==> src/rtl/fec_pkg.sv <==
// Shared types for the row-serial 2D-parity FEC decoder.
package fec_pkg;

  // Widest row/column index the status struct can carry; narrower decoders
  // use the low bits only.
  localparam int IDX_MAX_W = 8;

  typedef enum logic [1:0] {
    LOAD,
    COLP,
    CHECK,
    DRAIN
  } state_e;

  typedef enum logic [1:0] {
    NONE,
    DATA1,
    PAR1,
    UNCORR
  } err_class_e;

  typedef struct packed {
    logic                 detected;
    logic                 corrected;
    logic                 uncorrectable;
    logic [IDX_MAX_W-1:0] row;
    logic [IDX_MAX_W-1:0] col;
  } status_t;

endpackage

==> src/rtl/fec_syndrome_classify.sv <==
// Classifies row/column parity syndromes into an error class and locates a
// single data-bit error by converting the one-hot syndromes to indices.
module fec_syndrome_classify
  import fec_pkg::*;
#(
  parameter  int WIDTH      = 4,
  parameter  int DEPTH      = 4,
  parameter  int CORRECT_EN = 1,
  localparam int ROW_W      = $clog2(DEPTH),
  localparam int COL_W      = $clog2(WIDTH)
) (
  input  logic [DEPTH-1:0] row_syn_i,
  input  logic [WIDTH-1:0] col_syn_i,
  output err_class_e       cls_o,
  output logic [ROW_W-1:0] row_o,
  output logic [COL_W-1:0] col_o
);

  logic             r_any, r_one, c_any, c_one;
  logic [ROW_W-1:0] row_idx;
  logic [COL_W-1:0] col_idx;

  // x & (x-1) clears the lowest set bit, so it is zero exactly when x has at most one bit set.
  assign r_any = |row_syn_i;
  assign c_any = |col_syn_i;
  assign r_one = r_any && ~|(row_syn_i & (row_syn_i - DEPTH'(1)));
  assign c_one = c_any && ~|(col_syn_i & (col_syn_i - WIDTH'(1)));

  // One-hot to index: OR together the indices of all set bits (exact when one-hot).
  always_comb begin
    // NOTE: every variable written here gets a default first, so no path leaves it unassigned and no latch is inferred.
    row_idx = '0;
    col_idx = '0;
    for (int i = 0; i < DEPTH; i++) begin
      if (row_syn_i[i]) row_idx = row_idx | ROW_W'(i);
    end
    for (int j = 0; j < WIDTH; j++) begin
      if (col_syn_i[j]) col_idx = col_idx | COL_W'(j);
    end
  end

  // Error classification; location is reported only for a repairable data error.
  always_comb begin
    cls_o = UNCORR;
    row_o = '0;
    col_o = '0;
    if (!r_any && !c_any) begin
      cls_o = NONE;
    end else if (r_one && c_one) begin
      if (CORRECT_EN != 0) begin
        cls_o = DATA1;
        row_o = row_idx;
        col_o = col_idx;
      end
    end else if ((r_one && !c_any) || (!r_any && c_one)) begin
      cls_o = PAR1;
    end
  end

endmodule

==> src/rtl/fec_stream_decoder.sv <==
// Row-serial 2D-parity FEC decoder: loads a block one row per beat plus a
// column-parity beat, classifies it, then drains the corrected rows.
module fec_stream_decoder
  import fec_pkg::*;
#(
  parameter  int WIDTH      = 4,
  parameter  int DEPTH      = 4,
  parameter  int ODD_PAR    = 0,
  parameter  int CORRECT_EN = 1,
  parameter  int CNT_W      = 16,
  localparam int ROW_W      = $clog2(DEPTH),
  localparam int COL_W      = $clog2(WIDTH)
) (
  input  logic             clk,
  input  logic             rst,
  input  logic             in_valid,
  output logic             in_ready,
  input  logic [WIDTH-1:0] in_data,
  input  logic             in_par,
  output logic             out_valid,
  input  logic             out_ready,
  output logic [WIDTH-1:0] out_data,
  output logic             out_last,
  output logic             err_detected,
  output logic             err_corrected,
  output logic             err_uncorrectable,
  output logic [ROW_W-1:0] err_row,
  output logic [COL_W-1:0] err_col,
  input  logic             cnt_clear,
  output logic [CNT_W-1:0] corr_count,
  output logic [CNT_W-1:0] uncorr_count
);

  localparam logic             ODD      = (ODD_PAR != 0);
  localparam logic [ROW_W-1:0] LAST_IDX = ROW_W'(DEPTH - 1);

  state_e           state_q, state_d;
  logic [ROW_W-1:0] idx_q, idx_d;
  logic [WIDTH-1:0] row_buf_q [DEPTH];
  logic [DEPTH-1:0] row_syn_q;
  logic [WIDTH-1:0] col_acc_q, col_syn_q;
  status_t          status_q, status_d;
  logic             fix_q;
  logic [CNT_W-1:0] corr_q, uncorr_q;

  err_class_e       cls;
  logic [ROW_W-1:0] cls_row;
  logic [COL_W-1:0] cls_col;
  logic             load_fire, colp_fire, in_check, draining;
  logic [WIDTH-1:0] fix_mask;
  logic             unused_status_bits;

  fec_syndrome_classify #(
    .WIDTH     (WIDTH),
    .DEPTH     (DEPTH),
    .CORRECT_EN(CORRECT_EN)
  ) u_classify (
    .row_syn_i(row_syn_q),
    .col_syn_i(col_syn_q),
    .cls_o    (cls),
    .row_o    (cls_row),
    .col_o    (cls_col)
  );

  assign load_fire = (state_q == LOAD) && in_valid;
  assign colp_fire = (state_q == COLP) && in_valid;
  assign in_check  = (state_q == CHECK);
  assign draining  = (state_q == DRAIN);

  // State and row-index register.
  always_ff @(posedge clk) begin
    // NOTE: sequential state uses non-blocking assignments so every flop samples pre-edge values.
    if (rst) begin
      state_q <= LOAD;
      idx_q   <= '0;
    end else begin
      state_q <= state_d;
      idx_q   <= idx_d;
    end
  end

  // Next-state logic and handshake outputs.
  always_comb begin
    state_d   = state_q;
    idx_d     = idx_q;
    in_ready  = 1'b0;
    out_valid = 1'b0;
    unique case (state_q)
      LOAD: begin
        in_ready = 1'b1;
        if (in_valid) begin
          if (idx_q == LAST_IDX) begin
            idx_d   = '0;
            state_d = COLP;
          end else begin
            idx_d = idx_q + ROW_W'(1);
          end
        end
      end
      COLP: begin
        in_ready = 1'b1;
        if (in_valid) state_d = CHECK;
      end
      CHECK: state_d = DRAIN;
      DRAIN: begin
        out_valid = 1'b1;
        if (out_ready) begin
          if (idx_q == LAST_IDX) begin
            idx_d   = '0;
            state_d = LOAD;
          end else begin
            idx_d = idx_q + ROW_W'(1);
          end
        end
      end
      default: state_d = LOAD;
    endcase
  end

  // Row storage; contents are only read after being written in the current block.
  always_ff @(posedge clk) begin
    // NOTE: the row buffer is deliberately not reset; idx/state reset makes stale rows unreachable.
    if (load_fire) row_buf_q[idx_q] <= in_data;
  end

  // Status derived from the classifier, latched once per block in CHECK.
  always_comb begin
    status_d               = '0;
    status_d.corrected     = (cls == DATA1) || (cls == PAR1);
    status_d.uncorrectable = (cls == UNCORR);
    status_d.detected      = status_d.corrected || status_d.uncorrectable;
    status_d.row           = IDX_MAX_W'(cls_row);
    status_d.col           = IDX_MAX_W'(cls_col);
  end

  // Syndrome accumulation and per-block status capture.
  always_ff @(posedge clk) begin
    if (rst) begin
      row_syn_q <= '0;
      col_acc_q <= '0;
      col_syn_q <= '0;
      status_q  <= '0;
      fix_q     <= 1'b0;
    end else begin
      if (load_fire) begin
        row_syn_q[idx_q] <= ^in_data ^ in_par ^ ODD;
        col_acc_q        <= (idx_q == '0) ? in_data : (col_acc_q ^ in_data);
      end
      if (colp_fire) col_syn_q <= col_acc_q ^ in_data ^ {WIDTH{ODD}};
      if (in_check) begin
        status_q <= status_d;
        fix_q    <= (cls == DATA1);
      end
    end
  end

  // Saturating block counters; a clear overrides a same-cycle increment.
  always_ff @(posedge clk) begin
    if (rst || cnt_clear) begin
      corr_q   <= '0;
      uncorr_q <= '0;
    end else if (in_check) begin
      if (status_d.corrected && (corr_q != '1)) corr_q <= corr_q + CNT_W'(1);
      if (status_d.uncorrectable && (uncorr_q != '1)) uncorr_q <= uncorr_q + CNT_W'(1);
    end
  end

  // Output mux: flip the located bit on the located row, zero everything outside DRAIN.
  assign fix_mask = (fix_q && (idx_q == status_q.row[ROW_W-1:0]))
                    ? (WIDTH'(1) << status_q.col[COL_W-1:0]) : '0;

  assign out_data          = draining ? (row_buf_q[idx_q] ^ fix_mask) : '0;
  assign out_last          = draining && (idx_q == LAST_IDX);
  assign err_detected      = draining && status_q.detected;
  assign err_corrected     = draining && status_q.corrected;
  assign err_uncorrectable = draining && status_q.uncorrectable;
  assign err_row           = draining ? status_q.row[ROW_W-1:0] : '0;
  assign err_col           = draining ? status_q.col[COL_W-1:0] : '0;
  assign corr_count        = corr_q;
  assign uncorr_count      = uncorr_q;

  // Upper index bits exist only to fit the widest decoder.
  assign unused_status_bits = ^{status_q.row, status_q.col};

endmodule

==> config.mk <==
export PLATFORM = ihp-sg13g2
export DESIGN_NAME = fec_stream_decoder
export DESIGN_NICKNAME = d
export VERILOG_FILES = /design/src/rtl/fec_pkg.sv /design/src/rtl/fec_syndrome_classify.sv /design/src/rtl/fec_stream_decoder.sv
export SDC_FILE = /design/constraint.sdc
export NUM_CORES = 1
export LEC_CHECK = 0
export ABC_AREA = 1
export BUFFER_PORTS_ARGS = -buffer_cell sg13g2_buf_1
export CAP_MARGIN = 20
export CORE_MARGIN = 20
export CORE_UTILIZATION = 36
export DETAILED_ROUTE_END_ITERATION = 10
export GPL_TIMING_DRIVEN = 0
export PLACE_DENSITY = 0.57
export SLEW_MARGIN = 20
export SYNTH_ARGS = -nofsm -noshare
export SYNTH_HDL_FRONTEND = slang
export SYNTH_SLANG_ARGS = --single-unit
==> constraint.sdc <==
create_clock -name clk -period 4.1 [get_ports clk]
set_input_delay 0.615 -clock clk [delete_from_list [all_inputs] [get_ports clk]]
set_output_delay 0.615 -clock clk [all_outputs]
set_load 0.05 [all_outputs]
==> results_dict.tcl, run 1 <==
set metrics [dict create \
    run_status "finished with violations" \
    violations "fanout limit" \
    clock_latency_ns 0.29 \
    grt_pass1_wl_um 20800 \
    grt_pass1_vias 3290 \
    post-route-util_pct 46.4 \
    p_per_area_nw_per_um2 245 \
    path_clk_slew_ns 0.03 \
    fin_tns_setup_ns 0 \
    metal4_usage_pct 0 \
    cts_tree "done" \
    busiest_layer "Metal2" \
    drv_cap 0 \
    critPathMostFrequentCell "buf_1" \
    crit_chain "buf_1, buf_1, a21oi_1, o21ai_1, nand2_1, o21ai_1, a21oi_1, buf_1" \
    p_total_mw 2.14 \
    ctsResizeCount 0 \
    cp-start-kind "register" \
    final_cell_mix "buf_1, dfrbpq_1, tiehi" \
    synth_comb_area_leader "simple AND/OR/NAND/NOR gates" \
    hpwlAfterDp_um 10400 \
    drt-total-wl_um 13200 \
    hp-class "register to register" \
    syn_avg_cell_area_um2 14.9 \
    root_buffer "buf_8" \
    cp_data_arrival_time_ns 1.46 \
    core_region_area_um2 18900 \
    timing_hold_violations_final 0 \
    die-area_um2 32000 \
    grtUsagemetal3_pct 9.16 \
    first_pass_iters 4 \
    synth_xor_area_share_pct 3.13 \
    gp_congestion 0.511 \
    grt_max_degree 17 \
    n_antenna_cell 0 \
    path_class "register to output port" \
    drive_above_1_share_pct 6.19 \
    drt-initial-drc-count 95 \
    setup_viol 0 \
    wire_per_inst_um 20.9 \
    port_buffers 54 \
    critical_path.max_stage_delay_ns 0.24 \
    die_y_um 179 \
    critical_path.max_fanout 8 \
    cp.required_ns 3.48 \
    cts-htree-levels 4 \
    cts_made_buffers 17 \
    finalCriticalPeriod_ns 2.08 \
    initial_utilization_pct 36.8 \
    netlist_area_um2 6950 \
    n_tap_cell 0 \
    synth_compound_area_share_pct 14.8 \
    fp.dieW_um 179 \
    slew_headroom_pct 89.4 \
    ys_ff_latch 74 \
    synthToLayoutAreaGrowth_pct 26.1 \
    total_leakage_power_nw 668 \
    synth.distinct_cells 27 \
    cts_max_path_buffers 2 \
    fill_cells 1157 \
    timing.final.crit_share_pct 50.7 \
    rsz0062_at_grt "no" \
    fin_area_um2 8760 \
    clock.fmax_mhz 481 \
    nets 636 \
    grtUsageTotal_pct 5.81 \
    path_buf_inv 3 \
    slew_viol_final 0 \
    antenna_found_initial 0 \
    drc_errors 0 \
    ir_drop_mv 2.62 \
    cp-end-kind "output port" \
    timing.final.ws_setup_ns 2.02 \
    grt_util_metal2_pct 14.7 \
    pre_cts_ws_ns 2.18 \
    synth_mux_area_share_pct 0 \
    dpl_cell_area_um2 7980 \
    crit_slowest_cell "dfrbpq_1" \
    ios 56 \
    worstMarginPinSlew_ns 0.265 \
    yosys_warnings 1 \
    num_vias 3264 \
    synthSimpleGateAreaFrac_pct 23.6 \
    vias_per_cell 5.18 \
    cts_setup_buffers 0 \
    grt_overflow 0 \
    drv_fanout 1 \
    cts_sinks 74 \
    synthCells 465 \
    yosysSeqAreaShare_pct 52.2 \
    skew_ns 0.00329 \
    cp_top_family "buffers and inverters" \
    rows 36 \
    hold_buffers 0 \
    ant_nets 0 \
]
-- per-stage QoR --
| stage | hold WS, ns | cells |
|---|---|---|
| 3_5_place_dp | 0.295 | 607 |
| 5_1_grt | 0.314 | 630 |
| 4_1_cts | 0.304 | 630 |
| 6_report | 0.302 | 630 |
| 3_3_place_gp | 0.294 | 592 |
| 2_1_floorplan | 0.281 | 538 |
-- area by class of cell --
class	count	area [um^2]	share of cell area, %
Buffer	9	107	1.22
Multi-Input combinational cell	322	2890	33.0
Clock inverter	6	32.7	0.373
Inverter	59	321	3.67
Tie cell	74	537	6.13
Clock buffer	17	749	8.55
Sequential cell	74	3630	41.4
Timing Repair Buffer	69	501	5.72
-- routing by layer --
| layer | vias to the layer above | routed length (um) |
|---|---|---|
| Metal2 | 1389 | 7240 |
| Metal1 | 1837 | - |
| Metal3 | 38 | 5780 |
| Metal5 | - | 0 |
| Metal4 | 0 | 174 |
-- final timing paths --
kind | from | endpoint | slack (ns) | cells after the start
hold / removal | uncorr_count[13] | uncorr_count[13] | 0.30 | 2
hold reg to reg | uncorr_count[13] | uncorr_count[13] | 0.30 | 2
setup reg to reg | corr_count[1] | corr_count[9] | 2.21 | 13
setup / recovery | register | out_data[2] | 2.02 | 8
-- flip-flops by register name, indices dropped and copies added, names as in the netlist, named ones only --
name,flops
corr_count,16
row_buf_q,16
uncorr_count,16
status_q,7
col_acc_q,4
col_syn_q,4
row_syn_q,4
idx_q,2
state_q,2
fix_q,1
-- synth_stat cells --
master	number	area, um^2
dfrbpq_1	74	3630
a22oi_1	3	32.5
xnor2_1	10	145
buf_4	1	14.5
buf_2	1	9.07
inv_1	59	321
nand2b_2	1	14.5
nand2b_1	5	45.4
a221oi_1	4	58.1
a21oi_2	1	14.5
nand3_1	17	154
buf_8	2	47.2
nor2b_1	15	136
nand2_1	66	479
xor2_1	5	72.6
nand4_1	4	43.5
nor2b_2	1	12.7
a21oi_1	63	572
buf_1	5	36.3
nor3_2	5	81.6
nor3_1	12	109
o21ai_1	33	299
nor2_2	3	32.7
nor2_1	63	457
tiehi	1	7.26
a21o_1	4	50.8
nand2_2	7	76.2
-- where the power goes --
part           switching [mW]  internal (mW)
Sequential             0.0335           1.10
Combinational           0.109         0.0655
Clock                   0.248          0.587
Total                   0.390           1.75
-- worst reg2reg max path, stage delays in order, from the launching register on --
cell,delay [ns]
dfrbpq_1,0.21
nand2_2,0.09
nor3_2,0.13
nand4_1,0.20
nor3_2,0.16
nand3_1,0.19
nor3_2,0.14
nand3_1,0.10
buf_4,0.12
buf_8,0.08
buf_1,0.15
nand3_1,0.07
nand2_1,0.05
nor2_1,0.06
-- kinds of logic after synthesis --
group / Yosys count
other cells: 1
buf+inv: 68
simple gates: 199
flops: 74
xor+xnor: 15
compound gates: 108
Power figures use the tool's default switching activity.
==> run 2: changes to the inputs <==
Settings changed: ABC_AREA 1 to 0, PLACE_DENSITY 0.57 to 0.56.
Clock period 4.1 ns to 2.03 ns, I/O delays scaled along.
==> run 2 against run 1 <==
  * The flow still finishes with violations (fanout limit)
  * Final area is 8.8% higher
  * Sequential power is 97% higher
  * Sequential cell count stayed put
  * Sequential share of layout area is 3.4 points lower
  * Non-clock buffer count is 26 higher
  * Critical path depth is 1 lower
  * Core utilization is 1.1 points lower
  * Clock-buffer cell count stayed put
  * Synthesized area is 11% higher
  * Total power is 100% higher
  * Largest power group unchanged
==> results_dict.tcl, run 2 <==
set metrics [dict create \
    slew_headroom_pct 86.6 \
    path_class "register to output port" \
    cts_sinks 74 \
    grt_util_metal2_pct 14.4 \
    crit_chain "buf_2, xnor2_1, and3_1, nand3b_1, xor2_1, nor2_1, buf_1" \
    drv_fanout 1 \
    metal4_usage_pct 0.0652 \
    p_per_area_nw_per_um2 448 \
    grt_pass1_wl_um 22700 \
    dp.cells 600 \
    total_leakage_power_nw 766 \
    cts_tree "done" \
    run_status "finished with violations" \
    cts_max_path_buffers 2 \
    vias_per_cell 5.58 \
    critical_path.max_stage_delay_ns 0.23 \
    drive_above_1_share_pct 8.99 \
    fill_cells 1278 \
    die_y_um 187 \
    setup_viol 0 \
    die-area_um2 34800 \
    first_pass_iters 4 \
    path_buf_inv 2 \
    core_region_area_um2 21000 \
    synth.distinct_cells 37 \
    ant_nets 0 \
    violations "fanout limit" \
    rows 38 \
    rsz0062_at_grt "no" \
    hp-start "in_valid" \
    cp_top_family "simple AND/OR/NAND/NOR gates" \
    grtUsagemetal3_pct 9.33 \
    critical_path.max_fanout 8 \
    synthCells 460 \
    yosysSeqAreaShare_pct 46.9 \
    slew_viol_final 0 \
    holdPathEnd "state_q[0]" \
    timing.final.crit_share_pct 86.2 \
    crit_slowest_cell "buf_1" \
    syn_avg_cell_area_um2 16.8 \
    cp-start-kind "register" \
    final_cell_mix "buf_1, dfrbpq_1, tiehi" \
    yosys_warnings 1 \
    fin_area_um2 9530 \
    cp_data_arrival_time_ns 1.45 \
    cts-htree-levels 4 \
    ios 56 \
    clock.fmax_mhz 571 \
    hold_ws_ns 0.255 \
    drt-initial-drc-count 115 \
    skew_ns 0.0176 \
    timing.final.ws_setup_ns 0.280 \
    r2r_end "uncorr_count[3]" \
    num_vias 3474 \
    reg2reg_from "row_syn_q[3]" \
    busiest_layer "Metal2" \
    clock_latency_ns 0.30 \
    dpl_cell_area_um2 8750 \
    n_tap_cell 0 \
    fin_tns_setup_ns 0 \
    drv_cap 0 \
    synth_top_area_share_pct 46.9 \
    pre_cts_ws_ns 0.391 \
    hp-class "input pin to register" \
    rrSetupSlack_ns 0.51 \
    gp_congestion 0.473 \
    grt_pass1_vias 3557 \
    finalCriticalPeriod_ns 1.75 \
    netlist_top_cells_count "dfrbpq_1, nor2_1, o21ai_1, mux2_1, a21oi_1" \
    reg2regPathDepth 8 \
    grt_max_degree 17 \
    wire_per_inst_um 23.1 \
    wl_metal2_um 7820 \
    ys_ff_latch 74 \
    path_clk_slew_ns 0.03 \
    grtUsageTotal_pct 5.80 \
    netlist_area_um2 7730 \
    synth.most_common_cell "dfrbpq_1" \
    root_buffer "buf_8" \
    initial_utilization_pct 36.8 \
    post-route-util_pct 45.3 \
    p_total_mw 4.27 \
    hpwlAfterDp_um 11200 \
    timing_hold_violations_final 0 \
    n_antenna_cell 0 \
    cts_made_buffers 17 \
    worstMarginPinSlew_ns 0.336 \
    cp-end-kind "output port" \
    cp.required_ns 1.73 \
    antenna_found_initial 0 \
    layout_commonest_cell "buf_1" \
    wl_metal4_um 155 \
    yosysTopAreaCell "dfrbpq_1" \
    nets 629 \
    ctsResizeCount 0 \
    hold_buffers 0 \
    synth-main-ff-cell "dfrbpq_1" \
    fp.dieW_um 187 \
    ir_drop_mv 7.00 \
    hold_depth 3 \
    synthToLayoutAreaGrowth_pct 23.3 \
    drc_errors 0 \
    cts_setup_buffers 0 \
    metal3_length_um 6420 \
    drt-total-wl_um 14400 \
    final_cell_count_no_fill 623 \
    yosys-top-cells-area "dfrbpq_1, mux2_1, nor2_1, o21ai_1, a21oi_1" \
    grt_overflow 0 \
    port_buffers 50 \
]
## run 2: cell count changes after synthesis, moves of 11 or more
cell     before  now
mux2_1        0   29
inv_1        59   26
nor4_1        0   11
nor2b_1      15    4
nand2_1      66   24
a21oi_1      63   27
and2_1        0   22
## run 2: worst max path at each step
stage / start / to / depth (start not counted)
final: idx_q[0] / out_data[2] / 7
after global routing: state_q[0] / err_row[1] / 6
after CTS: state_q[0] / err_row[1] / 6
after detailed placement: rst / uncorr_count[5] / 9
after global placement: idx_q[1] / out_data[1] / 7
after floorplan: idx_q[1] / out_data[2] / 6
## run 2: routing by layer
metal	vias to the layer above	share of wire, %
Metal3	37	45
Metal1	1908	-
Metal4	0	1.1
Metal5	-	0
Metal2	1529	54
## run 2: report_power, final
group	switching [mW]	internal, mW
clock network	0.494	1.19
registers	0.0521	2.18
logic	0.174	0.191
total	0.720	3.55
## run 2: area by class of cell
| cell class | count | area (um^2) | share of cell area (%) |
|---|---|---|---|
| clock inverters | 6 | 32.7 | 0.343 |
| flip-flops and latches | 74 | 3630 | 38.0 |
| clock buffers | 17 | 749 | 7.86 |
| inverters | 26 | 142 | 1.48 |
| plain buffers | 37 | 426 | 4.47 |
| multi-input cells | 322 | 3540 | 37.1 |
| tie cells | 74 | 537 | 5.63 |
| repair buffers | 67 | 486 | 5.10 |
## run 2: logic make-up (layout without fill, tap and decap cells)
logic type,after synthesis,count (layout),share of synthesized area (%)
simple gates,195,195,23.9
compound gates,77,77,9.83
flops,74,74,46.9
buf+inv,63,153,7.34
mux,33,33,8.78
xor+xnor,17,17,3.19
other cells,1,74,0.0939
## run 2: worst min-delay path, delay by kind of cell
kind | cells | cell delay, ns
AO/OA/AOI/OAI | 1 | 0.06
AND/OR/NAND/NOR | 1 | 0.06
buffers and inverters | 1 | 0.07
==> run 3: changes to the inputs <==
Settings changed: CTS_BUF_LIST set to sg13g2_buf_8, SETUP_SLACK_MARGIN set to 0.02.
==> run 3 against run 2 <==
  * The flow still finishes with violations (fanout limit)
  * Wire length down 0.24%
  * Clock power down 40%
  * Final area down 3.7%
  * First-iteration DRC count up 15%
  * Sequential power about the same
  * Sequential share of layout area up 1.4 points
  * Final cell count unchanged
  * Critical path type unchanged
  * Critical endpoint is now err_uncorrectable
  * Largest cell class unchanged
  * Largest power group unchanged
==> results_dict.tcl, run 3 (synthesis gave the netlist of run 2 again) <==
set metrics [dict create \
    hp-class "register to register" \
    cts-htree-levels 4 \
    vias_per_cell 5.59 \
    path_clk_slew_ns 0.03 \
    crit_chain "buf_4, buf_1, nand2_2, inv_1, and2_1, buf_1" \
    ios 56 \
    n_tap_cell 0 \
    drv_fanout 1 \
    slew_headroom_pct 87.1 \
    drt-total-wl_um 14400 \
    timing_hold_violations_final 0 \
    cts_max_path_buffers 2 \
    cp_data_arrival_time_ns 1.39 \
    hpwlAfterDp_um 11200 \
    finalCriticalPeriod_ns 1.70 \
    path_buf_inv 4 \
    cp-end-kind "output port" \
    hold_buffers 0 \
    ir_drop_mv 4.78 \
    gp_congestion 0.473 \
    slew_viol_final 0 \
    worstMarginPinSlew_ns 0.324 \
    ctsResizeCount 0 \
    skew_ns 0.00357 \
    final_cell_mix "buf_1, dfrbpq_1, tiehi" \
    rrSetupSlack_ns 0.54 \
    cts_tree "done" \
    ant_nets 0 \
    critical_path.max_fanout 8 \
    cp.required_ns 1.73 \
    drv_cap 0 \
    drc_errors 0 \
    cp-start-kind "register" \
    grt_max_degree 17 \
    timing.final.crit_share_pct 83.6 \
    wire_per_inst_um 23.0 \
    grt_overflow 0 \
    clock.fmax_mhz 589 \
    grt_pass1_wl_um 22700 \
    run_status "finished with violations" \
    n_antenna_cell 0 \
    violations "fanout limit" \
    p_per_area_nw_per_um2 392 \
    cts_made_buffers 17 \
    fin_tns_setup_ns 0 \
    critPathMostFrequentCell "buf_1" \
    initial_utilization_pct 36.8 \
    rows 38 \
    grtUsageTotal_pct 5.77 \
    crit_slowest_cell "inv_1" \
    antenna_found_initial 0 \
    nets 629 \
    num_vias 3485 \
    die-area_um2 34800 \
    die_y_um 187 \
    setup_viol 0 \
    cp_top_family "buffers and inverters" \
    cts_sinks 74 \
    layout_commonest_cell "buf_1" \
    fp.dieW_um 187 \
    port_buffers 50 \
    drt-initial-drc-count 132 \
    drive_above_1_share_pct 8.99 \
    rsz0062_at_grt "no" \
    grt_pass1_vias 3571 \
    critical_path.max_stage_delay_ns 0.21 \
    path_class "register to output port" \
    first_pass_iters 4 \
    p_total_mw 3.61 \
    root_buffer "buf_8" \
    synthToLayoutAreaGrowth_pct 18.8 \
    cts_setup_buffers 0 \
    total_leakage_power_nw 776 \
    clock_latency_ns 0.23 \
    core_region_area_um2 21000 \
]
[run 3: metrics by stage]
step | util (%) | cells | instance area [um^2] | setup slack [ns] | hold slack [ns]
after floorplan | - | 533 | 8260 | 0.674 | 0.277
after global placement | 41.0 | 583 | 8630 | 0.593 | 0.287
after detailed placement | 41.6 | 600 | 8750 | 0.391 | 0.292
after CTS | 43.7 | 623 | 9180 | 0.139 | 0.300
after global routing | 43.7 | 623 | 9190 | 0.159 | 0.319
final | 43.7 | 623 | 9190 | 0.332 | 0.296
[run 3: report_power, final]
part	switching (mW)	total, mW	internal [mW]
clock network	0.395	1.01	0.617
registers	0.0521	2.23	2.18
logic	0.173	0.365	0.191
total	0.621	3.61	2.98
[run 3: final timing paths]
path / to / depth (start not counted) / startpoint
min reg2reg: status_q[16] / 2 / status_q[16]
min: status_q[16] / 2 / status_q[16]
max: err_uncorrectable / 6 / state_q[0]
max reg2reg: uncorr_count[3] / 8 / row_syn_q[3]
[run 3: tightest hold or removal path: stages, from the launching register on]
cell,delay [ns]
dfrbpq_1,0.17
nand2_1,0.03
a21oi_1,0.05
[run 3: final cells by class]
type	instances	area (um^2)
Buffer	37	426
Clock buffer	17	401
Clock inverter	6	32.7
Fill cell	1309	11800
Inverter	26	142
Multi-Input combinational cell	322	3540
Sequential cell	74	3630
Tie cell	74	537
Timing Repair Buffer	67	486
[run 3: metal layers]
metal	share of wire [%]	track usage, %	wire, um
Metal5	0	0	0
Metal4	1.8	0.0652	263
Metal3	45	9.33	6420
Metal2	53	14.2	7670
